[src/rtl/axi4_lite_pkg.sv]
// Shared types and constants for the AXI4-Lite single-outstanding master.
// Latency: n/a (types and constants only).
// Backpressure: n/a.
package axi4_lite_pkg;

  // Master FSM states; read and write share one controller.
  typedef enum logic [2:0] {
    IDLE    = 3'd0,
    RD_ADDR = 3'd1,
    RD_DATA = 3'd2,
    WR_REQ  = 3'd3,
    WR_RESP = 3'd4
  } state_t;

  localparam logic [1:0] RESP_OKAY    = 2'b00;
  localparam logic [1:0] RESP_SLVERR  = 2'b10;

  // Unprivileged, secure, data access.
  localparam logic [2:0] PROT_DEFAULT = 3'b000;

endpackage

[src/rtl/axi4_lite_master.sv]
// AXI4-Lite master: turns level start requests into single AXI4-Lite read/write transactions, one outstanding at a time.
// Latency: start to done pulse is 3 cycles minimum (read or write) with an always-ready slave; more with slave stalls.
// Backpressure: VALIDs are held until their handshake; starts are ignored (not queued) while busy.
//
// Ports:
//   clk, arst                       clock (rising edge), asynchronous active-high reset
//   i_addr, i_data                  transaction address / write data, captured on an accepted start
//   i_start_read, i_start_write     level requests, sampled only in IDLE; read wins a tie
//   o_data                          last read data, held until the next read completes
//   o_read_done, o_write_done       one-cycle completion pulses
//   o_error                         one-cycle pulse alongside done on a non-OKAY response or timeout
//   o_busy                          high whenever a transaction is in flight
//   AR_*, R_*, AW_*, W_*, B_*        AXI4-Lite master channels
//
// Build option: define AXI_MASTER_TIMEOUT_EN to add a watchdog that abandons a
// transaction after TIMEOUT_CYCLES cycles outside IDLE (done + o_error pulse).
// Without it the master waits on the slave indefinitely.
module axi4_lite_master
  import axi4_lite_pkg::*;
#(
  parameter int AXI_ADDR_WIDTH = 64,
  parameter int AXI_DATA_WIDTH = 32,
  parameter int TIMEOUT_CYCLES = 255
) (
  input  logic                        clk,
  input  logic                        arst,

  input  logic [AXI_ADDR_WIDTH-1:0]   i_addr,
  input  logic [AXI_DATA_WIDTH-1:0]   i_data,
  input  logic                        i_start_read,
  input  logic                        i_start_write,
  output logic [AXI_DATA_WIDTH-1:0]   o_data,
  output logic                        o_read_done,
  output logic                        o_write_done,
  output logic                        o_busy,
  output logic                        o_error,

  output logic                        AR_VALID,
  output logic [AXI_ADDR_WIDTH-1:0]   AR_ADDR,
  output logic [2:0]                  AR_PROT,
  input  logic                        AR_READY,

  input  logic [AXI_DATA_WIDTH-1:0]   R_DATA,
  input  logic [1:0]                  R_RESP,
  input  logic                        R_VALID,
  output logic                        R_READY,

  output logic                        AW_VALID,
  output logic [AXI_ADDR_WIDTH-1:0]   AW_ADDR,
  output logic [2:0]                  AW_PROT,
  input  logic                        AW_READY,

  output logic [AXI_DATA_WIDTH-1:0]   W_DATA,
  output logic [AXI_DATA_WIDTH/8-1:0] W_STRB,
  output logic                        W_VALID,
  input  logic                        W_READY,

  input  logic [1:0]                  B_RESP,
  input  logic                        B_VALID,
  output logic                        B_READY
);

  state_t                      state_q, state_d;
  logic [AXI_ADDR_WIDTH-1:0]   addr_q;
  logic [AXI_DATA_WIDTH-1:0]   wdata_q;
  logic                        aw_done_q, w_done_q;
  logic                        rd_done_d, wr_done_d, err_d;
  logic                        start_rd, start_wr;
  logic                        aw_hs, w_hs;
  logic                        timeout;

  assign start_rd = (state_q == IDLE) && i_start_read;
  assign start_wr = (state_q == IDLE) && !i_start_read && i_start_write;

  // VALID/READY come purely from registered state, never from the far side's READY/VALID.
  assign AR_VALID = (state_q == RD_ADDR);
  assign R_READY  = (state_q == RD_DATA);
  assign AW_VALID = (state_q == WR_REQ) && !aw_done_q;
  assign W_VALID  = (state_q == WR_REQ) && !w_done_q;
  assign B_READY  = (state_q == WR_RESP);

  assign AR_ADDR  = addr_q;
  assign AW_ADDR  = addr_q;
  assign W_DATA   = wdata_q;
  assign AR_PROT  = PROT_DEFAULT;
  assign AW_PROT  = PROT_DEFAULT;
  assign W_STRB   = '1;

  assign o_busy   = (state_q != IDLE);

  assign aw_hs    = AW_VALID && AW_READY;
  assign w_hs     = W_VALID && W_READY;

`ifdef AXI_MASTER_TIMEOUT_EN
  localparam int                CNT_W    = $clog2(TIMEOUT_CYCLES + 1);
  localparam logic [CNT_W-1:0]  CNT_LAST = CNT_W'(TIMEOUT_CYCLES - 1);

  logic [CNT_W-1:0] cnt_q;

  // Counts cycles spent outside IDLE; the watchdog can never let it wrap
  // because hitting CNT_LAST forces the FSM back to IDLE.
  always_ff @(posedge clk or posedge arst) begin
    if (arst) begin
      cnt_q <= '0;
    end else if (state_q == IDLE) begin
      cnt_q <= '0;
    end else begin
      cnt_q <= cnt_q + CNT_W'(1);
    end
  end

  // Fires on the last of TIMEOUT_CYCLES cycles outside IDLE.
  assign timeout = (state_q != IDLE) && (cnt_q == CNT_LAST);
`else
  assign timeout = 1'b0;
`endif

  always_ff @(posedge clk or posedge arst) begin
    if (arst) begin
      state_q <= IDLE;
    end else begin
      state_q <= state_d;
    end
  end

  always_comb begin
    state_d   = state_q;
    rd_done_d = 1'b0;
    wr_done_d = 1'b0;
    err_d     = 1'b0;
    unique case (state_q)
      IDLE: begin
        if (start_rd) begin
          state_d = RD_ADDR;
        end else if (start_wr) begin
          state_d = WR_REQ;
        end
      end
      RD_ADDR: begin
        if (AR_READY) begin
          state_d = RD_DATA;
        end
      end
      RD_DATA: begin
        if (R_VALID) begin
          state_d   = IDLE;
          rd_done_d = 1'b1;
          err_d     = (R_RESP != RESP_OKAY);
        end
      end
      WR_REQ: begin
        // Each channel is complete if it handshook earlier or handshakes now.
        if ((aw_done_q || aw_hs) && (w_done_q || w_hs)) begin
          state_d = WR_RESP;
        end
      end
      WR_RESP: begin
        if (B_VALID) begin
          state_d   = IDLE;
          wr_done_d = 1'b1;
          err_d     = (B_RESP != RESP_OKAY);
        end
      end
      default: state_d = IDLE;
    endcase

    // A genuine completion in the watchdog's last cycle takes precedence.
    if (timeout && (state_d != IDLE)) begin
      state_d   = IDLE;
      err_d     = 1'b1;
      rd_done_d = (state_q == RD_ADDR) || (state_q == RD_DATA);
      wr_done_d = (state_q == WR_REQ) || (state_q == WR_RESP);
    end
  end

  always_ff @(posedge clk or posedge arst) begin
    if (arst) begin
      addr_q       <= '0;
      wdata_q      <= '0;
      aw_done_q    <= 1'b0;
      w_done_q     <= 1'b0;
      o_data       <= '0;
      o_read_done  <= 1'b0;
      o_write_done <= 1'b0;
      o_error      <= 1'b0;
    end else begin
      o_read_done  <= rd_done_d;
      o_write_done <= wr_done_d;
      o_error      <= err_d;

      if (start_rd || start_wr) begin
        addr_q <= i_addr;
      end
      if (start_wr) begin
        wdata_q <= i_data;
      end
      if ((state_q == RD_DATA) && R_VALID) begin
        o_data <= R_DATA;
      end

      // Per-channel "already handshaken" flags live only for the WR_REQ phase.
      if (state_q != WR_REQ) begin
        aw_done_q <= 1'b0;
        w_done_q  <= 1'b0;
      end else begin
        if (aw_hs) aw_done_q <= 1'b1;
        if (w_hs)  w_done_q  <= 1'b1;
      end
    end
  end

endmodule

[config.mk]
export PLATFORM = asap7
export DESIGN_NAME = axi4_lite_master
export DESIGN_NICKNAME = d
export VERILOG_FILES = /design/src/rtl/axi4_lite_pkg.sv /design/src/rtl/axi4_lite_master.sv
export SDC_FILE = /design/constraint.sdc
export NUM_CORES = 1
export LEC_CHECK = 0
export ABC_CLOCK_PERIOD_IN_PS = 620
export BUFFER_PORTS_ARGS = -buffer_cell BUFx2_ASAP7_75t_R
export CORE_ASPECT_RATIO = 0.6
export CORE_MARGIN = 2
export CORE_UTILIZATION = 49
export CORNER = TC
export DETAILED_ROUTE_END_ITERATION = 7
export PLACE_DENSITY = 0.83
export SETUP_SLACK_MARGIN = 10.0
export SLEW_MARGIN = 20
export SYNTH_ARGS = -nofsm -noshare
export SYNTH_HDL_FRONTEND = slang
export SYNTH_SLANG_ARGS = --single-unit
[constraint.sdc]
# times in ps, capacitances in fF
create_clock -name clk -period 620 [get_ports clk]
set_input_delay 124 -clock clk [delete_from_list [all_inputs] [get_ports clk]]
set_output_delay 124 -clock clk [all_outputs]
set_load 3 [all_outputs]
[After elaboration in Yosys (flattened, before gate mapping)]
Index checks and enable logic that the tools add are counted.
Word-level totals
  register bits: 136
  input port bits: 141
  output and inout bits: 211
  word-level logic and storage cells: 59
Cells by class
  eq/ne operators: 10
  mux-type cells: 18
  reductions and logical operators: 22
Operators by type and width (number)
  2-to-1 mux 3 bit: 6
  one-hot mux 3 bit (5 select lines): 1
  2-to-1 mux 1 bit: 10
  logical AND 1 bit: 9
  nonzero test 2 bit: 4
  equality test 3 x 2 -> 1 bit (second input constant): 2
  AND reduction 5 bit: 1
  != test 2 x 1 -> 1 bit (second input constant): 2
  != test 2 bit (second input constant): 2
  equality test 3 x 1 -> 1 bit (second input constant): 1
  equality test 3 bit (second input constant): 1
  logical NOT 1 bit: 3
  logical NOT 3 bit: 1
  logical OR 1 bit: 3
  != test 3 x 2 -> 1 bit (second input constant): 1
  != test 3 bit (second input constant): 1
  nonzero test 3 bit: 1
  one-hot mux 1 bit (2 select lines): 1

[Depth between registers and ports, before layout]
Gate-level depths: netlist of the first run.
  depth after elaboration: 7
  gate-level depth with buffers: 9
  depth with buffers taken out: 5

[Least setup slack after synthesis of the first run]
OpenSTA, ideal clock, no wires.
  kind: register to output
  from: reg state_q[1]
  to: out AW_VALID
  data arrival time: 154.2 ps
  data required time: 496.0 ps
  slack: 341.8 ps
  stages on the path, launching flop included: 5
  path buffers: 1
  cell sequence: DFFASRHQNx1 -> BUFx4f -> INVx2 -> AND3x1 -> AND2x2
Between the ends
  word-level cells in the longest chain between the ends: 2
Ends and longest elaborated chain
  from (decl): RTL line axi4_lite_master.sv:63  | state_t state_q, state_d;
  from (signal assigned): RTL line axi4_lite_master.sv:122  | state_q <= state_d;
  equality test 3 x 2 -> 1 bit: RTL line axi4_lite_master.sv:78  | assign AW_VALID = (state_q == WR_REQ) && !aw_done_q;
  logical AND 1 bit: RTL line axi4_lite_master.sv:78
  to (decl): RTL line axi4_lite_master.sv:48  | output logic AW_VALID,
No other way between the ends.

[Worst setup path after layout of the first run]
  from: reg state_q[0]
  to: out W_VALID
Between the ends
  word-level cells in the longest chain between the ends: 2
Ends and longest elaborated chain
  equality test 3 x 2 -> 1 bit: RTL line axi4_lite_master.sv:79  | assign W_VALID = (state_q == WR_REQ) && !w_done_q;
  logical AND 1 bit: RTL line axi4_lite_master.sv:79
  to (decl): RTL line axi4_lite_master.sv:55  | output logic W_VALID,
No other way between the ends.

==> flow_metrics.py, run 1 <==
metrics = {
    "clock_network": {
        "clkTransAtPathRegs_ps": 17,
        "cts_buffers": 17,
        "cts_root_buf": "BUFx4",
        "cts_tree": "done",
        "insertion_delay_ps": 85,
        "clockBufferDepth": 2,
        "post_cts_resized": 0,
        "cts_setup_buffers": 0,
        "hold_buffers": 0,
        "clock-sinks": 136,
        "htree_num_levels": 4,
    },
    "logic_synthesis": {
        "avgSynthCellArea_um2": 0.142,
        "ys_seq_area_frac": 0.542,
        "ys_ff_latch": 136,
        "synth_top_area_frac": 0.542,
        "post-synth-top-area-cell": "DFFASRHQNx1",
        "ys_top_cells_by_area": "DFFASRHQNx1 54%, OA21x2 14%, NAND2x1 9.1%",
        "syn_area_um2": 95.0,
        "synth.distinct_cells": 26,
        "yosysMostFrequentCell": "INVx1",
        "yosysWarnings": 1,
        "synthArstFlopShare": 1.00,
        "syn_inst": 671,
        "ys.flop_type": "DFFASRHQNx1",
        "synthTopCellsByCount": "140 x INVx1, 136 x DFFASRHQNx1, 131 x OA21x2",
    },
    "route": {
        "detail_route.wl_per_cell_um": 2.20,
        "first_pass_iters": 4,
        "avgViaCountPerCell": 6.08,
        "vias": 7089,
        "antenna_left": 0,
        "drcViolationCount": 0,
        "initialDrtViolationCount": 192,
        "routed_wl_mm": 2.56,
    },
    "grt": {
        "grt_max_degree": 80,
        "grt_pass1_vias": 6623,
        "gr-total-overflow": 0,
        "grt_pass1_wl_mm": 3.77,
        "grt_use_total": 0.0931,
    },
    "timing": {
        "fin_skew_ps": 7.21,
        "timing.final.crit_share": 0.666,
        "fin_crit_ps": 413,
        "fmax_mhz": 2420,
        "rsz0062_at_grt": "false",
        "worst_pin_slew_ps": 234,
        "setup_violations": 0,
        "hold_slack_ps": 60.5,
        "slew_viol_final": 0,
        "hold_viol_final": 0,
        "setup_tns_ps": 0,
        "worst_slack_ps": 207,
        "max_slew_margin": 0.270,
    },
    "floorplan": {
        "die_y_um": 14.8,
        "core_um2": 188,
        "rows": 39,
        "die_w_um": 22.0,
        "start_util": 0.505,
        "die_area_um2": 325,
        "ios": 352,
    },
    "worst_setup_path": {
        "critPathLaunch": "state_q[0]",
        "cp_cell_sequence": "INVx1 -> AND3x1 -> AND2x2 -> BUFx2",
        "cp.arrival_ps": 289,
        "critPathMaxFanout": 8,
        "start_kind": "flop",
        "cp-end-kind": "output pin",
        "slowest_delay_ps": 94,
        "slowest_stage": "DFFASRHQNx1",
        "r2r_start": "state_q[0]",
        "crit_type": "flop to output pin",
        "worstPathRequired_ps": 496,
    },
    "finish": {
        "antennaDiodeCount": 0,
        "final_cells": 1166,
        "final_util": 0.663,
        "drive_gt1_frac": 0.507,
        "area_delta_synth_final_pct": 31.2,
        "fin_nets": 1216,
    },
    "place": {
        "place_congestion": 0.570,
        "port_buffers": 341,
        "dp.cells": 1134,
        "pre_cts_slack_ps": 227,
        "hpwl_mm": 2.08,
    },
    "min_path": {
        "hp-class": "input pin to flop",
        "hold_path.startpoint": "i_addr[35]",
    },
    "pwr": {
        "p_leak_nw": 88.4,
        "p_int_uw": 973,
        "comb_power_share": 0.513,
        "pwr_density_cell_nw_per_um2": 13200,
        "p_switching_uw": 667,
        "peakVddDrop_mv": 4.55,
        "switching_share": 0.407,
        "power_frac_seq": 0.326,
        "pwr-share-clk": 0.161,
    },
    "job": {
        "cap_violations": 0,
    },
    "status": {
        "run_status": "finished, final reports clean",
    },
}
==> layout by cell type, fill, tap and decap left out, types with 2 or more instances in the layout <==
cell,instances
AOI21x1,2
OA21x2,131
AO21x1,3
BUFx3,3
TIEHIx1,140
TIELOx1,6
OR3x1,3
NOR2x1,2
DFFASRHQNx1,136
NAND2x1,99
INVx1,139
AND3x1,2
INVx5,3
INVx4,2
INVx6,7
OR2x2,35
BUFx2,341
AND2x2,3
BUFx10,19
==> cells by family after synthesis <==
group | after synthesis | share of synthesized area
buffers and inverters | 246 | 0.169
and+or+nand+nor | 147 | 0.136
AOI/OAI and AO/OA | 140 | 0.151
DFF | 136 | 0.542
other | 2 | 0.000921
==> cell type report <==
| class | count | area [um2] |
|---|---|---|
| fill | 1015 | 63.5 |
| sequential | 136 | 51.6 |
| multi-input combinational | 287 | 27.3 |
| timing repair buffer | 346 | 25.5 |
| tie | 146 | 6.39 |
| inverter | 141 | 6.23 |
| clock buffer | 20 | 3.95 |
| tap | 78 | 2.27 |
| clock inverter | 12 | 1.53 |
==> state kept, by name, indices dropped and copies added, names as in the netlist <==
| register | flops |
|---|---|
| aw_done_q | 1 |
| w_done_q | 1 |
| state_q | 3 |
| AR_ADDR | 64 |
| o_data | 32 |
| W_DATA | 32 |
| o_read_done | 1 |
| o_error | 1 |
| o_write_done | 1 |
==> routing by layer <==
layer	GRT usage	routed length (um)
M7	0	0
M6	0	0
M5	0.0517	271
M4	0.0731	445
M3	0.152	972
M2	0.192	870
==> stage by stage <==
| step | power (mW) | area [um2] |
|---|---|---|
| after detailed placement | 1.39 | 119 |
| after global routing | 1.70 | 125 |
| after CTS | 1.65 | 125 |
| after global placement | 1.38 | 119 |
| after floorplan | 1.22 | 101 |
| final | 1.64 | 125 |
==> power groups by stage <==
stage	clock network, mW	logic (mW)	registers [mW]
after floorplan	0	0.690	0.527
final	0.264	0.842	0.534
after detailed placement	0	0.849	0.539
after global routing	0.275	0.883	0.541
after global placement	0	0.839	0.538
after CTS	0.266	0.851	0.534
==> worst paths after layout <==
check	end	cells past startpoint	slack [ps]
setup / recovery	W_VALID	4	207
max in group asynchronous	AR_ADDR[5]	3	422
min in group asynchronous	W_DATA[24]	2	65
setup reg to reg	AR_ADDR[54]	6	228
hold / removal	AR_ADDR[35]	2	61
hold reg to reg	AR_ADDR[19]	2	70
==> critical path: cells and delay by family (launching register included) <==
| kind | cells | cell delay (ps) |
|---|---|---|
| DFF | 1 | 94 |
| and+or+nand+nor | 2 | 63 |
| buffers and inverters | 2 | 44 |
Note: power is estimated with default switching activity, not from simulation.
==> inputs of run 2 (changes only) <==
--- a/config.mk
+++ b/config.mk
@@ -5,7 +5,8 @@
 export SDC_FILE = /design/constraint.sdc
 export NUM_CORES = 1
 export LEC_CHECK = 0
-export ABC_CLOCK_PERIOD_IN_PS = 620
+export ABC_AREA = 1
+export ABC_CLOCK_PERIOD_IN_PS = 400
 export BUFFER_PORTS_ARGS = -buffer_cell BUFx2_ASAP7_75t_R
 export CORE_ASPECT_RATIO = 0.6
 export CORE_MARGIN = 2
==> constraint.sdc (replaced) <==
# times in ps, capacitances in fF
create_clock -name clk -period 400 [get_ports clk]
set_input_delay 80 -clock clk [delete_from_list [all_inputs] [get_ports clk]]
set_output_delay 80 -clock clk [all_outputs]
set_load 3 [all_outputs]
==> flow_metrics.py, run 2 <==
metrics = {
    "status": {
        "run_status": "finished, final reports clean",
    },
    "floorplan": {
        "die_w_um": 22.1,
        "die_area_um2": 328,
        "die_y_um": 14.8,
        "core_um2": 189,
        "rows": 39,
        "start_util": 0.507,
        "ios": 352,
    },
    "grt": {
        "grt_use_total": 0.0963,
        "grt_pass1_vias": 6715,
        "gr-total-overflow": 0,
        "grt_max_degree": 66,
        "grt_pass1_wl_mm": 3.99,
    },
    "timing": {
        "hold_viol_final": 0,
        "max_slew_margin": 0.469,
        "fmax_mhz": 2680,
        "fin_skew_ps": 5.86,
        "timing.final.crit_share": 0.932,
        "rsz0062_at_grt": "false",
        "setup_tns_ps": 0,
        "setup_violations": 0,
        "fin_crit_ps": 373,
        "slew_viol_final": 0,
        "worst_pin_slew_ps": 170,
    },
    "logic_synthesis": {
        "ys.flop_type": "DFFASRHQNx1",
        "syn_inst": 690,
        "syn_area_um2": 96.0,
        "synth_top_area_frac": 0.537,
        "yosysMostFrequentCell": "INVx1",
        "avgSynthCellArea_um2": 0.139,
        "synthArstFlopShare": 1.00,
        "yosysWarnings": 1,
        "ys_top_cells_by_area": "DFFASRHQNx1 54%, AND3x1 9.0%, BUFx2 6.5%",
        "post-synth-top-area-cell": "DFFASRHQNx1",
        "ys_seq_area_frac": 0.537,
        "ys_ff_latch": 136,
        "synthTopCellsByCount": "140 x INVx1, 136 x DFFASRHQNx1, 99 x AND3x1",
        "synth.distinct_cells": 28,
    },
    "clock_network": {
        "insertion_delay_ps": 84,
        "cts_root_buf": "BUFx4",
        "cts_tree": "done",
        "clockBufferDepth": 2,
        "clkTransAtPathRegs_ps": 15,
        "post_cts_resized": 0,
        "cts_buffers": 17,
        "clock-sinks": 136,
        "htree_num_levels": 4,
    },
    "place": {
        "hpwl_mm": 2.12,
        "place_congestion": 0.565,
        "placed_area_um2": 121,
        "port_buffers": 341,
    },
    "worst_setup_path": {
        "r2r_start": "state_q[2]",
        "r2r-end": "W_DATA[17]",
        "cp-end-kind": "output pin",
        "cp.arrival_ps": 293,
        "start_kind": "flop",
        "worstPathRequired_ps": 320,
        "critPathLaunch": "state_q[2]",
        "crit_type": "flop to output pin",
        "r2r.worst_path.cells": 5,
        "critPathMaxFanout": 6,
        "r2r_slack_ps": 81,
    },
    "min_path": {
        "hp-class": "input pin to async pin",
    },
    "finish": {
        "largest_reg_flops": 64,
        "fin_area_um2": 126,
        "antennaDiodeCount": 0,
        "fin_nets": 1232,
        "final_common_cell": "BUFx2",
        "drive_gt1_frac": 0.438,
        "final_cell_mix": "342 x BUFx2, 140 x TIEHIx1, 139 x INVx1",
        "area_delta_synth_final_pct": 31.4,
    },
    "route": {
        "wl_m2_um": 845,
        "detail_route.wl_per_cell_um": 2.27,
        "avgViaCountPerCell": 6.39,
        "dr_wl_m4_um": 530,
        "vias": 7553,
        "first_pass_iters": 3,
        "initialDrtViolationCount": 180,
        "routed_wl_mm": 2.68,
        "antenna_left": 0,
        "wl_m3_mm": 1.06,
        "drcViolationCount": 0,
    },
    "pwr": {
        "p_leak_nw": 86.7,
        "peakVddDrop_mv": 6.86,
        "pwr_density_cell_nw_per_um2": 19700,
    },
    "job": {
        "cap_violations": 0,
    },
}
## run 2: cell types whose count changed in the layout (fill, tap and decap cells not counted), moves of 4 or more
cell	change
AND3x1	+97
AO21x1	+44
AO21x2	+49
BUFx3	+4
BUFx6f	+4
INVx6	-5
NAND2x1	-61
OA21x2	-96
OR2x2	-33
## run 2: layout make-up
| class | count | area (um2) |
|---|---|---|
| clock buffers | 21 | 4.02 |
| clock inverters | 11 | 1.46 |
| fillers | 992 | 63.2 |
| inverters | 144 | 6.40 |
| multi-input cells | 293 | 27.9 |
| flip-flops and latches | 136 | 51.6 |
| well taps | 78 | 2.27 |
| tie cells | 146 | 6.39 |
| repair buffers | 353 | 26.2 |
## run 2: worst max-delay path by stage
stage / endpoint / cells past startpoint / slack, ps
final: W_VALID / 4 / 27
after global routing: W_VALID / 4 / 15
after CTS: R_READY / 3 / 19
after detailed placement: W_DATA[31] / 4 / 93
after global placement: W_DATA[0] / 4 / 100
after floorplan: AR_ADDR[0] / 1 / 145
## run 2: repair_timing
| action | in CTS | in global routing |
|---|---|---|
| setup endpoints to repair | 0 | 1 |
| setup buffers | 0 | 2 |
| hold buffers | 0 | 0 |
## run 2: metrics by stage
step | setup slack (ps) | hold slack (ps) | util | instances | power (mW)
after floorplan | 145 | 68.4 | - | 834 | 1.83
after global placement | 100 | 69.5 | 0.636 | 1148 | 2.09
after detailed placement | 92.9 | 69.7 | 0.636 | 1148 | 2.10
after CTS | 18.9 | 17.2 | 0.665 | 1180 | 2.49
after global routing | 15.3 | 11.3 | 0.666 | 1182 | 2.57
final | 27.0 | 14.4 | 0.666 | 1182 | 2.48
## run 2: per-layer routing
layer | share of wire | vias to the layer above | track usage
M1 | - | 2723 | -
M2 | 0.31 | 3843 | 0.196
M3 | 0.39 | 761 | 0.155
M4 | 0.20 | 222 | 0.0805
M5 | 0.092 | 4 | 0.0534
M6 | 0.00075 | 0 | 0.000738
M7 | 0 | - | 0
## run 2: kinds of logic after synthesis
group	Yosys count	synth area share
compound gates	138	0.143
other cells	2	0.000911
buf+inv	259	0.172
flops	136	0.537
simple gates	155	0.148
## run 2: power breakdown
group	internal, mW	switching (mW)	leakage (nW)
clock	0.221	0.175	7.21
sequential	0.668	0.0796	23.6
combinational	0.566	0.770	55.9
## run 2: critical path, cell delays in order, from the launching register on
cell         delay (ps)
DFFASRHQNx1          89
INVx1                31
NOR2x1               28
AND3x1               32
BUFx2                26
